[config.mk]
export PLATFORM = ihp-sg13g2
export DESIGN_NAME = w_writeback_stage
export DESIGN_NICKNAME = d
export VERILOG_FILES = /design/src/rtl/w_writeback_stage_pkg.sv /design/src/rtl/w_writeback_stage_load_ext.sv /design/src/rtl/w_writeback_stage.sv
export SDC_FILE = /design/constraint.sdc
export NUM_CORES = 1
export LEC_CHECK = 0
export BUFFER_PORTS_ARGS = -buffer_cell sg13g2_buf_2
export CAP_MARGIN = 10
export CORE_MARGIN = 20
export CORE_UTILIZATION = 51
export CTS_CLUSTER_DIAMETER = 100
export DETAILED_ROUTE_END_ITERATION = 8
export GPL_ROUTABILITY_DRIVEN = 0
export PLACE_DENSITY = 0.83
export SLEW_MARGIN = 20
export SYNTH_ARGS = -nofsm -noshare
export SYNTH_HDL_FRONTEND = slang
export SYNTH_HIERARCHICAL = 1
export SYNTH_SLANG_ARGS = --single-unit
[constraint.sdc]
create_clock -name Clk -period 2.1 [get_ports Clk]
set_clock_uncertainty 0.2 [all_clocks]
set_input_delay 0.21 -clock Clk [delete_from_list [all_inputs] [get_ports Clk]]
set_output_delay 0.21 -clock Clk [all_outputs]
set_load 0.01 [all_outputs]
[src/rtl/w_writeback_stage_pkg.sv]
// Shared writeback-select and load-type codes for the D/E/M decoders and the W stage.
package w_writeback_stage_pkg;
  localparam logic [1:0] WD_ALU  = 2'b00;
  localparam logic [1:0] WD_MEM  = 2'b01;
  localparam logic [1:0] WD_LINK = 2'b10;

  localparam logic [2:0] LD_W  = 3'd0;
  localparam logic [2:0] LD_H  = 3'd1;
  localparam logic [2:0] LD_HU = 3'd2;
  localparam logic [2:0] LD_B  = 3'd3;
  localparam logic [2:0] LD_BU = 3'd4;

  localparam logic [31:0] LINK_OFFSET = 32'd8;
endpackage

[src/rtl/w_writeback_stage_load_ext.sv]
// Load data extractor: picks the addressed byte/halfword from the aligned word and extends it.
// Purely combinational; unknown load types fall back to the whole word.
module w_load_ext
  import w_writeback_stage_pkg::*;
(
  input  logic [31:0] i_dmrd,
  input  logic [1:0]  i_off,
  input  logic [2:0]  i_ld_type,
  output logic [31:0] o_data
);
  logic [15:0] w_half;
  logic [7:0]  w_byte;

  always_comb begin
    w_half = i_off[1] ? i_dmrd[31:16] : i_dmrd[15:0];
    case (i_off)
      2'd0:    w_byte = i_dmrd[7:0];
      2'd1:    w_byte = i_dmrd[15:8];
      2'd2:    w_byte = i_dmrd[23:16];
      default: w_byte = i_dmrd[31:24];
    endcase
  end

  always_comb begin
    case (i_ld_type)
      LD_H:    o_data = {{16{w_half[15]}}, w_half};
      LD_HU:   o_data = {16'h0000, w_half};
      LD_B:    o_data = {{24{w_byte[7]}}, w_byte};
      LD_BU:   o_data = {24'h000000, w_byte};
      default: o_data = i_dmrd;
    endcase
  end
endmodule

[src/rtl/w_writeback_stage.sv]
// M/W pipeline register with writeback-data selection; drives the GRF write port.
// Optional retire/bubble counters appear when W_RETIRE_CNT_EN is defined.
module w_writeback_stage
  import w_writeback_stage_pkg::*;
#(
  parameter logic [31:0] RESET_PC = 32'h0000_3000
) (
  input  logic        Clk,
  input  logic        Rst,
  input  logic        M_Valid,
  input  logic [31:0] M_PC,
  input  logic        M_RegWrite,
  input  logic [4:0]  M_A3,
  input  logic [1:0]  M_WDSel,
  input  logic [31:0] M_ALUOut,
  input  logic [31:0] M_DMRD,
  input  logic [2:0]  M_LdType,
  input  logic        W_Clr,
  output logic [31:0] W_PC,
  output logic        W_RFWr,
  output logic [4:0]  W_A3,
  output logic [31:0] W_WD,
  output logic        W_Valid
`ifdef W_RETIRE_CNT_EN
  ,
  output logic [31:0] Retire_Cnt,
  output logic [31:0] Bubble_Cnt
`endif
);
  logic [31:0] w_ext;
  logic [31:0] w_wd_next;
  logic        w_rfwr_next;
  logic        w_bubble;

  w_load_ext u_load_ext (
    .i_dmrd    (M_DMRD),
    .i_off     (M_ALUOut[1:0]),
    .i_ld_type (M_LdType),
    .o_data    (w_ext)
  );

  assign w_bubble = W_Clr | ~M_Valid;

  // Reserved select writes nothing, so its enable is dropped alongside the data.
  always_comb begin
    w_rfwr_next = M_RegWrite & (M_A3 != 5'd0);
    case (M_WDSel)
      WD_ALU:  w_wd_next = M_ALUOut;
      WD_MEM:  w_wd_next = w_ext;
      WD_LINK: w_wd_next = M_PC + LINK_OFFSET;
      default: begin
        w_wd_next   = 32'd0;
        w_rfwr_next = 1'b0;
      end
    endcase
  end

  always_ff @(posedge Clk or posedge Rst) begin
    if (Rst) begin
      W_PC    <= RESET_PC;
      W_RFWr  <= 1'b0;
      W_A3    <= 5'd0;
      W_WD    <= 32'd0;
      W_Valid <= 1'b0;
    end else begin
      W_PC <= M_PC;
      if (w_bubble) begin
        W_RFWr  <= 1'b0;
        W_A3    <= 5'd0;
        W_WD    <= 32'd0;
        W_Valid <= 1'b0;
      end else begin
        W_RFWr  <= w_rfwr_next;
        W_A3    <= M_A3;
        W_WD    <= w_wd_next;
        W_Valid <= 1'b1;
      end
    end
  end

`ifdef W_RETIRE_CNT_EN
  logic [31:0] r_retire_cnt;
  logic [31:0] r_bubble_cnt;

  always_ff @(posedge Clk or posedge Rst) begin
    if (Rst) begin
      r_retire_cnt <= 32'd0;
      r_bubble_cnt <= 32'd0;
    end else if (w_bubble) begin
      r_bubble_cnt <= r_bubble_cnt + 32'd1;
    end else begin
      r_retire_cnt <= r_retire_cnt + 32'd1;
    end
  end

  assign Retire_Cnt = r_retire_cnt;
  assign Bubble_Cnt = r_bubble_cnt;
`endif
endmodule

==> summary.txt, run 1 <==
Run status
  • Status: finished, violations left
  • Failing checks: max-fanout violations

Placed design
  • IO Port Bufs: 181
  • DP Area: 9180 um2
  • Setup WS pre-CTS: 355 ps
  • Hpwl dp: 17,400 um

Detailed routing
  • Avg WL per Cell: 31.1 um
  • DR vias: 4,940
  • Antenna Violating Nets Remaining: 0
  • Drt pass-1 iters: 5
  • WL final: 23,800 um
  • Drt initial violations: 387
  • # DRC: 0
  • Via-to-Cell Ratio: 6.47

Timing
  • Final Slew Violations: 0
  • Final Setup Violations: 0
  • Final worst-path cycle share: 0.975
  • Count of final hold-check violations: 0
  • Worst Tran Pin Value: 358 ps
  • RSZ-0062 raised after global routing: no
  • Max frequency: 488 MHz
  • Relative slew slack: 0.857
  • Worst hold margin: 18.2 ps
  • Pins over their fanout limit: 1
  • Setup ws final: 52.5 ps
  • Tmin final: 2050 ps
  • Setup TNS Final: 0 ps

CTS
  • Clock Tree Root: buf_4
  • CTS clk-pin slew, worst paths: 30 ps
  • CTS tree: built
  • Max clock buf depth: 2
  • Total CTS buffers: 17
  • Post-CTS sizing: 0
  • # H-tree levels: 4
  • # clock sinks: 71
  • Setup Buffers After CTS: 0

Global route
  • GRT Overall Usage: 0.121
  • Vias in the first global route: 4,627
  • Antenna violations before repair: 0
  • Largest net degree at the start of global routing: 17
  • First-pass GRT wire length: 34,700 um
  • GR Overflow Total: 0

Synth
  • Net Count, Synth: 572
  • Post-synthesis register bit count: 71
  • Sequential-to-total area share from yosys stat: 0.464
  • Synth unique cells: 34
  • Synth top area share: 0.464
  • Syn_area_per_cell: 16.3 um2
  • Yosys warning count: 4
  • Area leader, netlist: dfrbpq_1
  • Mapped Area: 7500 um2
  • Syn Inst Count: 461
  • Area contributors post-synth: dfrbpq_1 46%, o21ai_1 7.5%, mux2_1 6.3%, nand2_1 4.5%, xnor2_1 4.3%

Critical path
  • Slowest CP cell: dlygate4sd3_1
  • Cell Chain, Critical Path: dlygate4sd3_1 > buf_2 > mux4_1 > nor2_1 > nor4_2 > buf_1 > buf_1 > a21o_1 > a22oi_1 > a21oi_1 > dlygate4sd3_1
  • Worst Path Arrival: 2060 ps
  • Worst path bufs/invs: 5
  • Max stage delay on crit path: 390 ps
  • CP endpoint kind: flip-flop
  • CP Class: in2reg
  • Critical path's top delay family: buffers and inverters
  • Critical Path RT: 2110 ps
  • CP Max Fanout: 6
  • Worst setup SP type: primary input

Finish
  • Area of the multi-input gates: 3520 um2
  • Layout Area Growth over Synthesis: 45.7%
  • Share of post-route cells with drive strength above 1: 0.271
  • Sequential cell area: 3480 um2
  • Most common cell after layout, fill and taps aside: buf_2
  • Ant diodes: 0
  • Design area: 10,900 um2
  • Fillers: 574
  • Most frequent cells in the layout: 181 x buf_2, 80 x dlygate4sd3_1, 71 x dfrbpq_1, 62 x o21ai_1
  • Fin nets: 868

Power and ir drop
  • Pwr dens: 311 nW/um2
  • VDD IR-drop max: 9.04 mV
  • Static leakage: 302 nW

Floorplan
  • Number of tapcells: 0
  • Initial Util: 0.529
  • # rows: 31
  • Ports: 182
  • Die height: 161 um
  • Core area: 14,200 um2
  • Die Area: 26,000 um2
  • Die W: 161 um

Hold path
  • Worst min path class: in2async

Run
  • Max Cap Violations: 0
[per-layer routing]
metal | share of wire | global-route usage | wire (um)
Metal2 | 0.49 | 0.324 | 11700
Metal3 | 0.41 | 0.168 | 9720
Metal4 | 0.10 | 0.0147 | 2380
Metal5 | 0 | 0 | 0
[what timing repair did]
action	in CTS	in global routing
setup endpoints to repair	0	0
hold endpoints to repair	70	1
hold buffers	79	1
[power breakdown]
| part | internal [mW] | switching (mW) |
|---|---|---|
| Clock | 0.586 | 0.378 |
| Sequential | 1.87 | 0.0105 |
| Combinational | 0.274 | 0.273 |
| Total | 2.74 | 0.662 |
[cell families after synthesis]
family                 count (synthesis)  share of synthesized area
AO/OA/AOI/OAI                        129                      0.177
XOR/XNOR                              27                     0.0523
buffers and inverters                 67                     0.0670
flip-flops                            71                      0.464
multiplexers                          27                     0.0680
AND/OR/NAND/NOR                      140                      0.172
[cells in the mapped netlist]
library cell,instances
dfrbpq_1,71
o21ai_1,62
nand2_1,47
inv_1,35
mux2_1,26
a22oi_1,22
nor2_1,22
xnor2_1,22
buf_1,21
a21o_1,18
a21oi_1,17
nand3_1,12
a221oi_1,10
nor3_1,9
and2_1,8
nand4_1,7
buf_4,6
nor2b_1,6
and4_1,5
nand2b_1,5
nor4_2,5
xor2_1,5
nand3b_1,3
or2_1,3
and3_1,2
buf_2,2
buf_8,2
nor4_1,2
inv_2,1
mux4_1,1
nand2_2,1
nor2_2,1
nor3_2,1
or4_1,1
[metrics by stage]
step / utilization / power (mW) / std cells
floorplan: - / 2.14 / 461
detailed placement: 0.647 / 2.34 / 658
CTS: 0.770 / 3.38 / 763
finish: 0.771 / 3.40 / 764
global placement: 0.647 / 2.32 / 658
global route: 0.771 / 3.50 / 764
[flip-flops by register name (all words and copies together), names as in the netlist]
signal / cells
W_Valid: 1
W_PC: 32
W_WD: 32
W_RFWr: 1
W_A3: 5
[layout make-up]
| class | count | area share |
|---|---|---|
| Clock inverter | 9 | 0.00448 |
| Multi-Input combinational cell | 323 | 0.322 |
| Clock buffer | 17 | 0.0359 |
| Inverter | 36 | 0.0181 |
| Sequential cell | 71 | 0.318 |
| Timing Repair Buffer | 308 | 0.301 |
[worst max path at each step]
stage | from | end | slack, ps | depth (start not counted)
floorplan | Rst | W_A3[0]$_DFF_PP0_ | 240 | 1
global placement | M_LdType[0] | W_WD[5]$_DFF_PP0_ | 410 | 9
detailed placement | M_LdType[0] | W_WD[5]$_DFF_PP0_ | 350 | 9
CTS | M_PC[4] | W_WD[28]$_DFF_PP0_ | 160 | 8
global route | M_PC[14] | W_WD[18]$_DFF_PP0_ | 10 | 8
finish | M_ALUOut[0] | W_WD[18]$_DFF_PP0_ | 50 | 11
(Power assumes the default switching activity.)
==> inputs of run 2 (changes only) <==
--- a/config.mk
+++ b/config.mk
@@ -6,13 +6,15 @@
 export NUM_CORES = 1
 export LEC_CHECK = 0
 export BUFFER_PORTS_ARGS = -buffer_cell sg13g2_buf_2
-export CAP_MARGIN = 10
+export CAP_MARGIN = 0
 export CORE_MARGIN = 20
-export CORE_UTILIZATION = 51
+export CORE_UTILIZATION = 52
+export CTS_BUF_LIST = sg13g2_buf_8
 export CTS_CLUSTER_DIAMETER = 100
 export DETAILED_ROUTE_END_ITERATION = 8
 export GPL_ROUTABILITY_DRIVEN = 0
-export PLACE_DENSITY = 0.83
+export PLACE_DENSITY = 0.84
+export SKIP_LAST_GASP = 1
 export SLEW_MARGIN = 20
 export SYNTH_ARGS = -nofsm -noshare
 export SYNTH_HDL_FRONTEND = slang
==> run 2 against run 1 <==
The flow still finishes with violations (max-fanout violations). Non-clock buffer count down 39. Worst hold slack worse by 1.1 ps. Sequential share of layout area up 2.0 points. Via count down 7.2%. Critical path type unchanged. Critical endpoint is now W_WD[27]$_DFF_PP0_. Cell area down 5.9%.
==> summary.txt, run 2 (synthesized netlist as in run 1, its figures left out) <==
Run status
  • Status: finished, violations left
  • Failing checks: max-fanout violations

Global route
  • GRT Overall Usage: 0.116 (-0.00583)
  • Antenna violations before repair: 0 (unchanged)
  • Vias in the first global route: 4,430 (-4.3%)
  • GR Overflow Total: 0 (unchanged)
  • Largest net degree at the start of global routing: 17 (unchanged)
  • First-pass GRT wire length: 33,000 um (-5.0%)

Timing
  • Pins over their fanout limit: 1 (unchanged)
  • Worst Tran Pin Value: 330 ps (-27.4 ps)
  • Setup TNS Final: 0 ps (unchanged)
  • RSZ-0062 raised after global routing: no
  • Final worst-path cycle share: 0.916 (-0.0594)
  • Count of final hold-check violations: 0 (unchanged)
  • Max frequency: 520 MHz (+6.5%)
  • Final Slew Violations: 0 (unchanged)
  • Final Setup Violations: 0 (unchanged)
  • Worst hold margin: 17.0 ps (-1.14 ps)
  • Relative slew slack: 0.868 (+0.0109)
  • Setup ws final: 177 ps (+125 ps)
  • Tmin final: 1920 ps (-125 ps)

Detailed routing
  • Avg WL per Cell: 30.6 um (-1.6%)
  • Drt initial violations: 351 (-9.3%)
  • # DRC: 0 (unchanged)
  • Metal4 wire length: 1210 um (-49%)
  • Antenna Violating Nets Remaining: 0 (unchanged)
  • Wl on Metal2: 11,600 um (-0.86%)
  • WL final: 22,200 um (-6.6%)
  • Wire length on Metal3: 9410 um (-3.2%)
  • Via-to-Cell Ratio: 6.32 (-2.2%)
  • DR vias: 4,583 (-7.2%)
  • Drt pass-1 iters: 4 (-1)

Power and ir drop
  • Static leakage: 314 nW (+3.7%)
  • VDD IR-drop max: 7.03 mV (-22%)
  • Pwr dens: 327 nW/um2 (+5.1%)

CTS
  • Setup Buffers After CTS: 0 (unchanged)
  • Max clock buf depth: 2 (unchanged)
  • Total CTS buffers: 17 (unchanged)
  • # clock sinks: 71 (unchanged)
  • # H-tree levels: 4 (unchanged)
  • Clock Tree Root: buf_8
  • CTS tree: built
  • CTS clk-pin slew, worst paths: 30 ps (about the same)

Hold path
  • Worst min path class: in2reg

Finish
  • Ant diodes: 0 (unchanged)
  • Fillers: 628 (+9.4%)
  • Non-filler cells, final: 725 (-5.1%)
  • Largest regs: W_PC: 32 flops, W_WD: 32 flops, W_A3: 5 flops
  • Layout Area Growth over Synthesis: 37.1%
  • Most frequent cells in the layout: 182 x buf_2, 71 x dfrbpq_1, 62 x o21ai_1, 48 x buf_1, 47 x nand2_1
  • Util after Layout: 0.734 (-0.0367)
  • Fin nets: 829 (-4.5%)
  • Share of post-route cells with drive strength above 1: 0.287 (+0.0160)
  • Most common cell after layout, fill and taps aside: buf_2

Floorplan
  • # rows: 31 (unchanged)
  • Die W: 160 um (-0.73%)
  • Die height: 160 um (-0.73%)
  • Ports: 182 (unchanged)
  • Initial Util: 0.535 (+0.00637)
  • Number of tapcells: 0 (unchanged)
  • Die Area: 25,600 um2 (-1.5%)
  • Core area: 14,000 um2 (-1.2%)

Placed design
  • IO Port Bufs: 181 (unchanged)
  • Hpwl dp: 17,500 um (+0.40%)
  • Setup WS pre-CTS: 364 ps (+8.66 ps)
  • Dpl cells: 660 (+0.30%)

Critical path
  • Worst setup SP type: primary input
  • Worst Path Arrival: 1820 ps (-240 ps)
  • CP Max Fanout: 6 (unchanged)
  • Critical Path RT: 2000 ps (-110 ps)
  • CP endpoint kind: flip-flop
  • Max stage delay on crit path: 370 ps (-20 ps)
  • Critical path's top delay family: simple AND/OR/NAND/NOR gates
  • Slowest CP cell: or4_1
  • Worst path bufs/invs: 3 (-2)
  • CP Class: in2reg
  • Cell Chain, Critical Path: dlygate4sd3_1 > buf_2 > nand4_1 > or4_1 > buf_1 > nor3_1 > xnor2_1 > o21ai_1

Run
  • Max Cap Violations: 0 (unchanged)
-- run 2: per-layer routing --
metal | vias up | track usage | share of wire
Metal4 | 0 | 0.00212 | 0.054
Metal2 | 2176 | 0.308 | 0.52
Metal3 | 218 | 0.169 | 0.42
Metal5 | - | 0 | 0
Metal1 | 2189 | - | -
-- run 2: final cells by class --
type,count,area (um2),area share
Clock buffer,17,401,0.0390
Multi-Input combinational cell,323,3520,0.342
Inverter,36,198,0.0192
Sequential cell,71,3480,0.338
Clock inverter,9,49.0,0.00477
Timing Repair Buffer,269,2640,0.256
-- run 2: stage by stage --
| step | instance area (um2) | power (mW) |
|---|---|---|
| floorplan | 7500 | 2.14 |
| global placement | 9190 | 2.32 |
| detailed placement | 9190 | 2.34 |
| CTS | 10300 | 3.36 |
| global route | 10300 | 3.46 |
| finish | 10300 | 3.36 |
-- run 2: timing repair --
action	4_1_cts	5_1_grt
gates resized for setup	0	0
hold endpoints to repair	38	0
hold buffers	39	0
-- run 2: final timing paths --
| check | start | end | slack, ps | depth (start not counted) |
|---|---|---|---|---|
| max | M_PC[4] | W_WD[27]$_DFF_PP0_ | 180 | 8 |
| min | M_ALUOut[18] | W_WD[18]$_DFF_PP0_ | 20 | 3 |
| max in group asynchronous | Rst | W_A3[2]$_DFF_PP0_ | 1060 | 4 |
| min in group asynchronous | Rst | W_WD[20]$_DFF_PP0_ | 90 | 2 |
-- run 2: power by group --
part	internal, mW	switching (mW)
Clock	0.601	0.382
Sequential	1.88	0.00989
Combinational	0.234	0.257
Total	2.71	0.649
==> inputs of run 3 (changes only) <==
--- a/config.mk
+++ b/config.mk
@@ -8,12 +8,12 @@
 export BUFFER_PORTS_ARGS = -buffer_cell sg13g2_buf_2
 export CAP_MARGIN = 0
 export CORE_MARGIN = 20
-export CORE_UTILIZATION = 52
-export CTS_BUF_LIST = sg13g2_buf_8
+export CORE_UTILIZATION = 51
+export CTS_BUF_LIST = sg13g2_buf_8 sg13g2_buf_16
 export CTS_CLUSTER_DIAMETER = 100
 export DETAILED_ROUTE_END_ITERATION = 8
 export GPL_ROUTABILITY_DRIVEN = 0
-export PLACE_DENSITY = 0.84
+export PLACE_DENSITY = 0.83
 export SKIP_LAST_GASP = 1
 export SLEW_MARGIN = 20
 export SYNTH_ARGS = -nofsm -noshare
==> run 3 against run 2 <==
The flow still finishes with violations (max-fanout violations). Fmax shrank 2.0%. Clock power grew 67%. Sequential power about the same. Flip-flop and latch count is the same. First-iteration DRC count shrank 0.85%. Die area is 1.5% higher. Cell area up 5.8%. Critical endpoint is now W_WD[9]$_DFF_PP0_. Largest power group unchanged.
==> summary.txt, run 3 (synthesized netlist as in run 1, its figures left out) <==
Run status
  • Status: finished, violations left
  • Failing checks: max-fanout violations

Timing
  • Relative slew slack: 0.855 (-0.0128)
  • Final Setup Violations: 0 (unchanged)
  • Final Slew Violations: 0 (unchanged)
  • Tmin final: 1960 ps (+40.0 ps)
  • Max frequency: 510 MHz (-2.0%)
  • RSZ-0062 raised after global routing: no
  • Final worst-path cycle share: 0.935 (+0.0190)
  • Worst Tran Pin Value: 362 ps (+32.1 ps)
  • Pins over their fanout limit: 1 (unchanged)
  • Setup TNS Final: 0 ps (unchanged)
  • Count of final hold-check violations: 0 (unchanged)

Power and ir drop
  • Static leakage: 304 nW (-3.0%)
  • VDD IR-drop max: 8.72 mV (+24%)
  • Flop pwr share: 0.468 (-0.093)
  • Pwr dens: 371 nW/um2 (+14%)
  • Net Sw Power: 761 uW (+17%)
  • Overall power: 4.04 mW (+20%)
  • Clock share of power: 0.405 (+0.112)
  • Int Pwr: 3.28 mW (+21%)
  • Gate power share: 0.127 (-0.019)
  • Sw Ratio: 0.188 (-0.00453)

Floorplan
  • Number of tapcells: 0 (unchanged)
  • Ports: 182 (unchanged)
  • # rows: 31 (unchanged)
  • Core area: 14,200 um2 (+1.2%)
  • Die W: 161 um (+0.73%)
  • Die height: 161 um (+0.73%)
  • Initial Util: 0.529 (-0.00637)
  • Die Area: 26,000 um2 (+1.5%)

CTS
  • Post-CTS sizing: 0 (unchanged)
  • CTS tree: built
  • Total CTS buffers: 17 (unchanged)
  • Clock Tree Root: buf_8
  • CTS clk-pin slew, worst paths: 30 ps (about the same)
  • Max clock buf depth: 2 (unchanged)
  • # H-tree levels: 4 (unchanged)
  • # clock sinks: 71 (unchanged)

Critical path
  • Critical Path RT: 2070 ps (+70 ps)
  • Slowest CP cell: dlygate4sd3_1
  • Worst setup SP type: primary input
  • CP Class: in2reg
  • Max stage delay on crit path: 380 ps (about the same)
  • Worst Path Arrival: 1940 ps (+120 ps)
  • CP Max Fanout: 5 (-1)
  • CP endpoint kind: flip-flop
  • Cell Chain, Critical Path: dlygate4sd3_1 > buf_2 > nand4_1 > buf_1 > nor2_1 > xnor2_1 > nand2_1 > a21oi_1 > dlygate4sd3_1
  • Cell mode on critical path: dlygate4sd3_1

Global route
  • Largest net degree at the start of global routing: 17 (unchanged)
  • GRT Overall Usage: 0.118 (+0.00224)
  • Metal2 usage: 0.314 (+0.00677)
  • Antenna violations before repair: 0 (unchanged)
  • GRT busiest layer: Metal2
  • Metal3 usage: 0.167 (-0.00223)
  • Grt Metal4 use: 0.00877 (+0.00665)
  • GR Overflow Total: 0 (unchanged)
  • Vias in the first global route: 4,479 (+1.1%)
  • First-pass GRT wire length: 33,800 um (+2.3%)

Detailed routing
  • Wire length on Metal3: 9500 um (+0.95%)
  • Wl on Metal2: 12,000 um (+4.2%)
  • # DRC: 0 (unchanged)
  • DR vias: 4,671 (+1.9%)
  • Drt pass-1 iters: 5 (+1)
  • Antenna Violating Nets Remaining: 0 (unchanged)
  • WL final: 23,200 um (+4.6%)
  • Drt initial violations: 348 (-0.85%)
  • Via-to-Cell Ratio: 6.30 (-0.28%)
  • Metal4 wire length: 1640 um (+35%)
  • Avg WL per Cell: 31.3 um (+2.4%)

Finish
  • Fin nets: 845 (+1.9%)
  • Area of the multi-input gates: 3520 um2 (unchanged)
  • Most common cell after layout, fill and taps aside: buf_2
  • Most frequent cells in the layout: 181 x buf_2, 71 x dfrbpq_1, 62 x o21ai_1, 54 x dlygate4sd3_1, 50 x buf_1
  • Layout Area Growth over Synthesis: 45.1%
  • Ant diodes: 0 (unchanged)
  • Share of post-route cells with drive strength above 1: 0.279 (-0.00754)
  • Fillers: 584 (-7.0%)
  • Largest regs: W_PC: 32 flops, W_WD: 32 flops, W_A3: 5 flops
  • Sequential cell area: 3480 um2 (unchanged)

Placed design
  • Hpwl dp: 17,400 um (-0.40%)
  • IO Port Bufs: 181 (unchanged)

Hold path
  • Worst Hold Path EP: W_WD[5]$_DFF_PP0_
  • Hold Path Depth: 5 (+2)
  • Worst min path class: in2reg
  • Min-Delay Startpoint: M_ALUOut[5]

Run
  • Max Cap Violations: 0 (unchanged)
## run 3: critical path: cells and delay by family
family / cells / cell delay [ps]
XOR/XNOR: 1 / 150
AO/OA/AOI/OAI: 1 / 80
AND/OR/NAND/NOR: 3 / 490
buffers and inverters: 4 / 1020
## run 3: worst max-delay path by stage
stage                start  slack, ps            endpoint  cells after the start
2_1_floorplan          Rst        240   W_A3[0]$_DFF_PP0_                      1
3_3_place_gp   M_LdType[0]        410   W_WD[5]$_DFF_PP0_                      9
3_5_place_dp   M_LdType[0]        350   W_WD[5]$_DFF_PP0_                      9
4_1_cts            M_PC[4]        290   W_WD[9]$_DFF_PP0_                      9
5_1_grt            M_PC[6]         10  W_WD[30]$_DFF_PP0_                      8
6_report           M_PC[5]        140   W_WD[9]$_DFF_PP0_                      9
## run 3: cell type report
class,instances,share of cell area
inverters,36,0.0182
multi-input cells,323,0.323
clock inverters,9,0.00450
repair buffers,285,0.265
clock buffers,17,0.0689
flip-flops and latches,71,0.320
## run 3: metrics by stage
stage           util  setup WS [ps]  area (um2)  hold slack [ps]  std cells
2_1_floorplan      -            244        7500             42.2        461
3_3_place_gp   0.647            413        9180              109        658
3_5_place_dp   0.647            355        9180              108        658
4_1_cts        0.766            290       10900             4.35        738
5_1_grt        0.768           9.61       10900             12.6        741
6_report       0.768            137       10900             17.0        741
## run 3: layer usage
layer	vias up	share of wire
Metal5	-	0.0013
Metal4	4	0.071
Metal3	267	0.41
Metal2	2186	0.52
Metal1	2214	-
## run 3: power by group through the flow
stage,Combinational [mW],Clock (mW),Sequential [mW]
after global routing,0.548,1.70,1.89
after detailed placement,0.435,0,1.90
final,0.513,1.64,1.89
after CTS,0.501,1.64,1.89
after global placement,0.422,0,1.90
after floorplan,0.220,0,1.92
## run 3: what timing repair did
item / CTS / global route
setup buffers: 0 / 3
hold buffers: 54 / 0
endpoints found under the setup margin: 0 / 1
endpoints found under the hold margin: 55 / 0
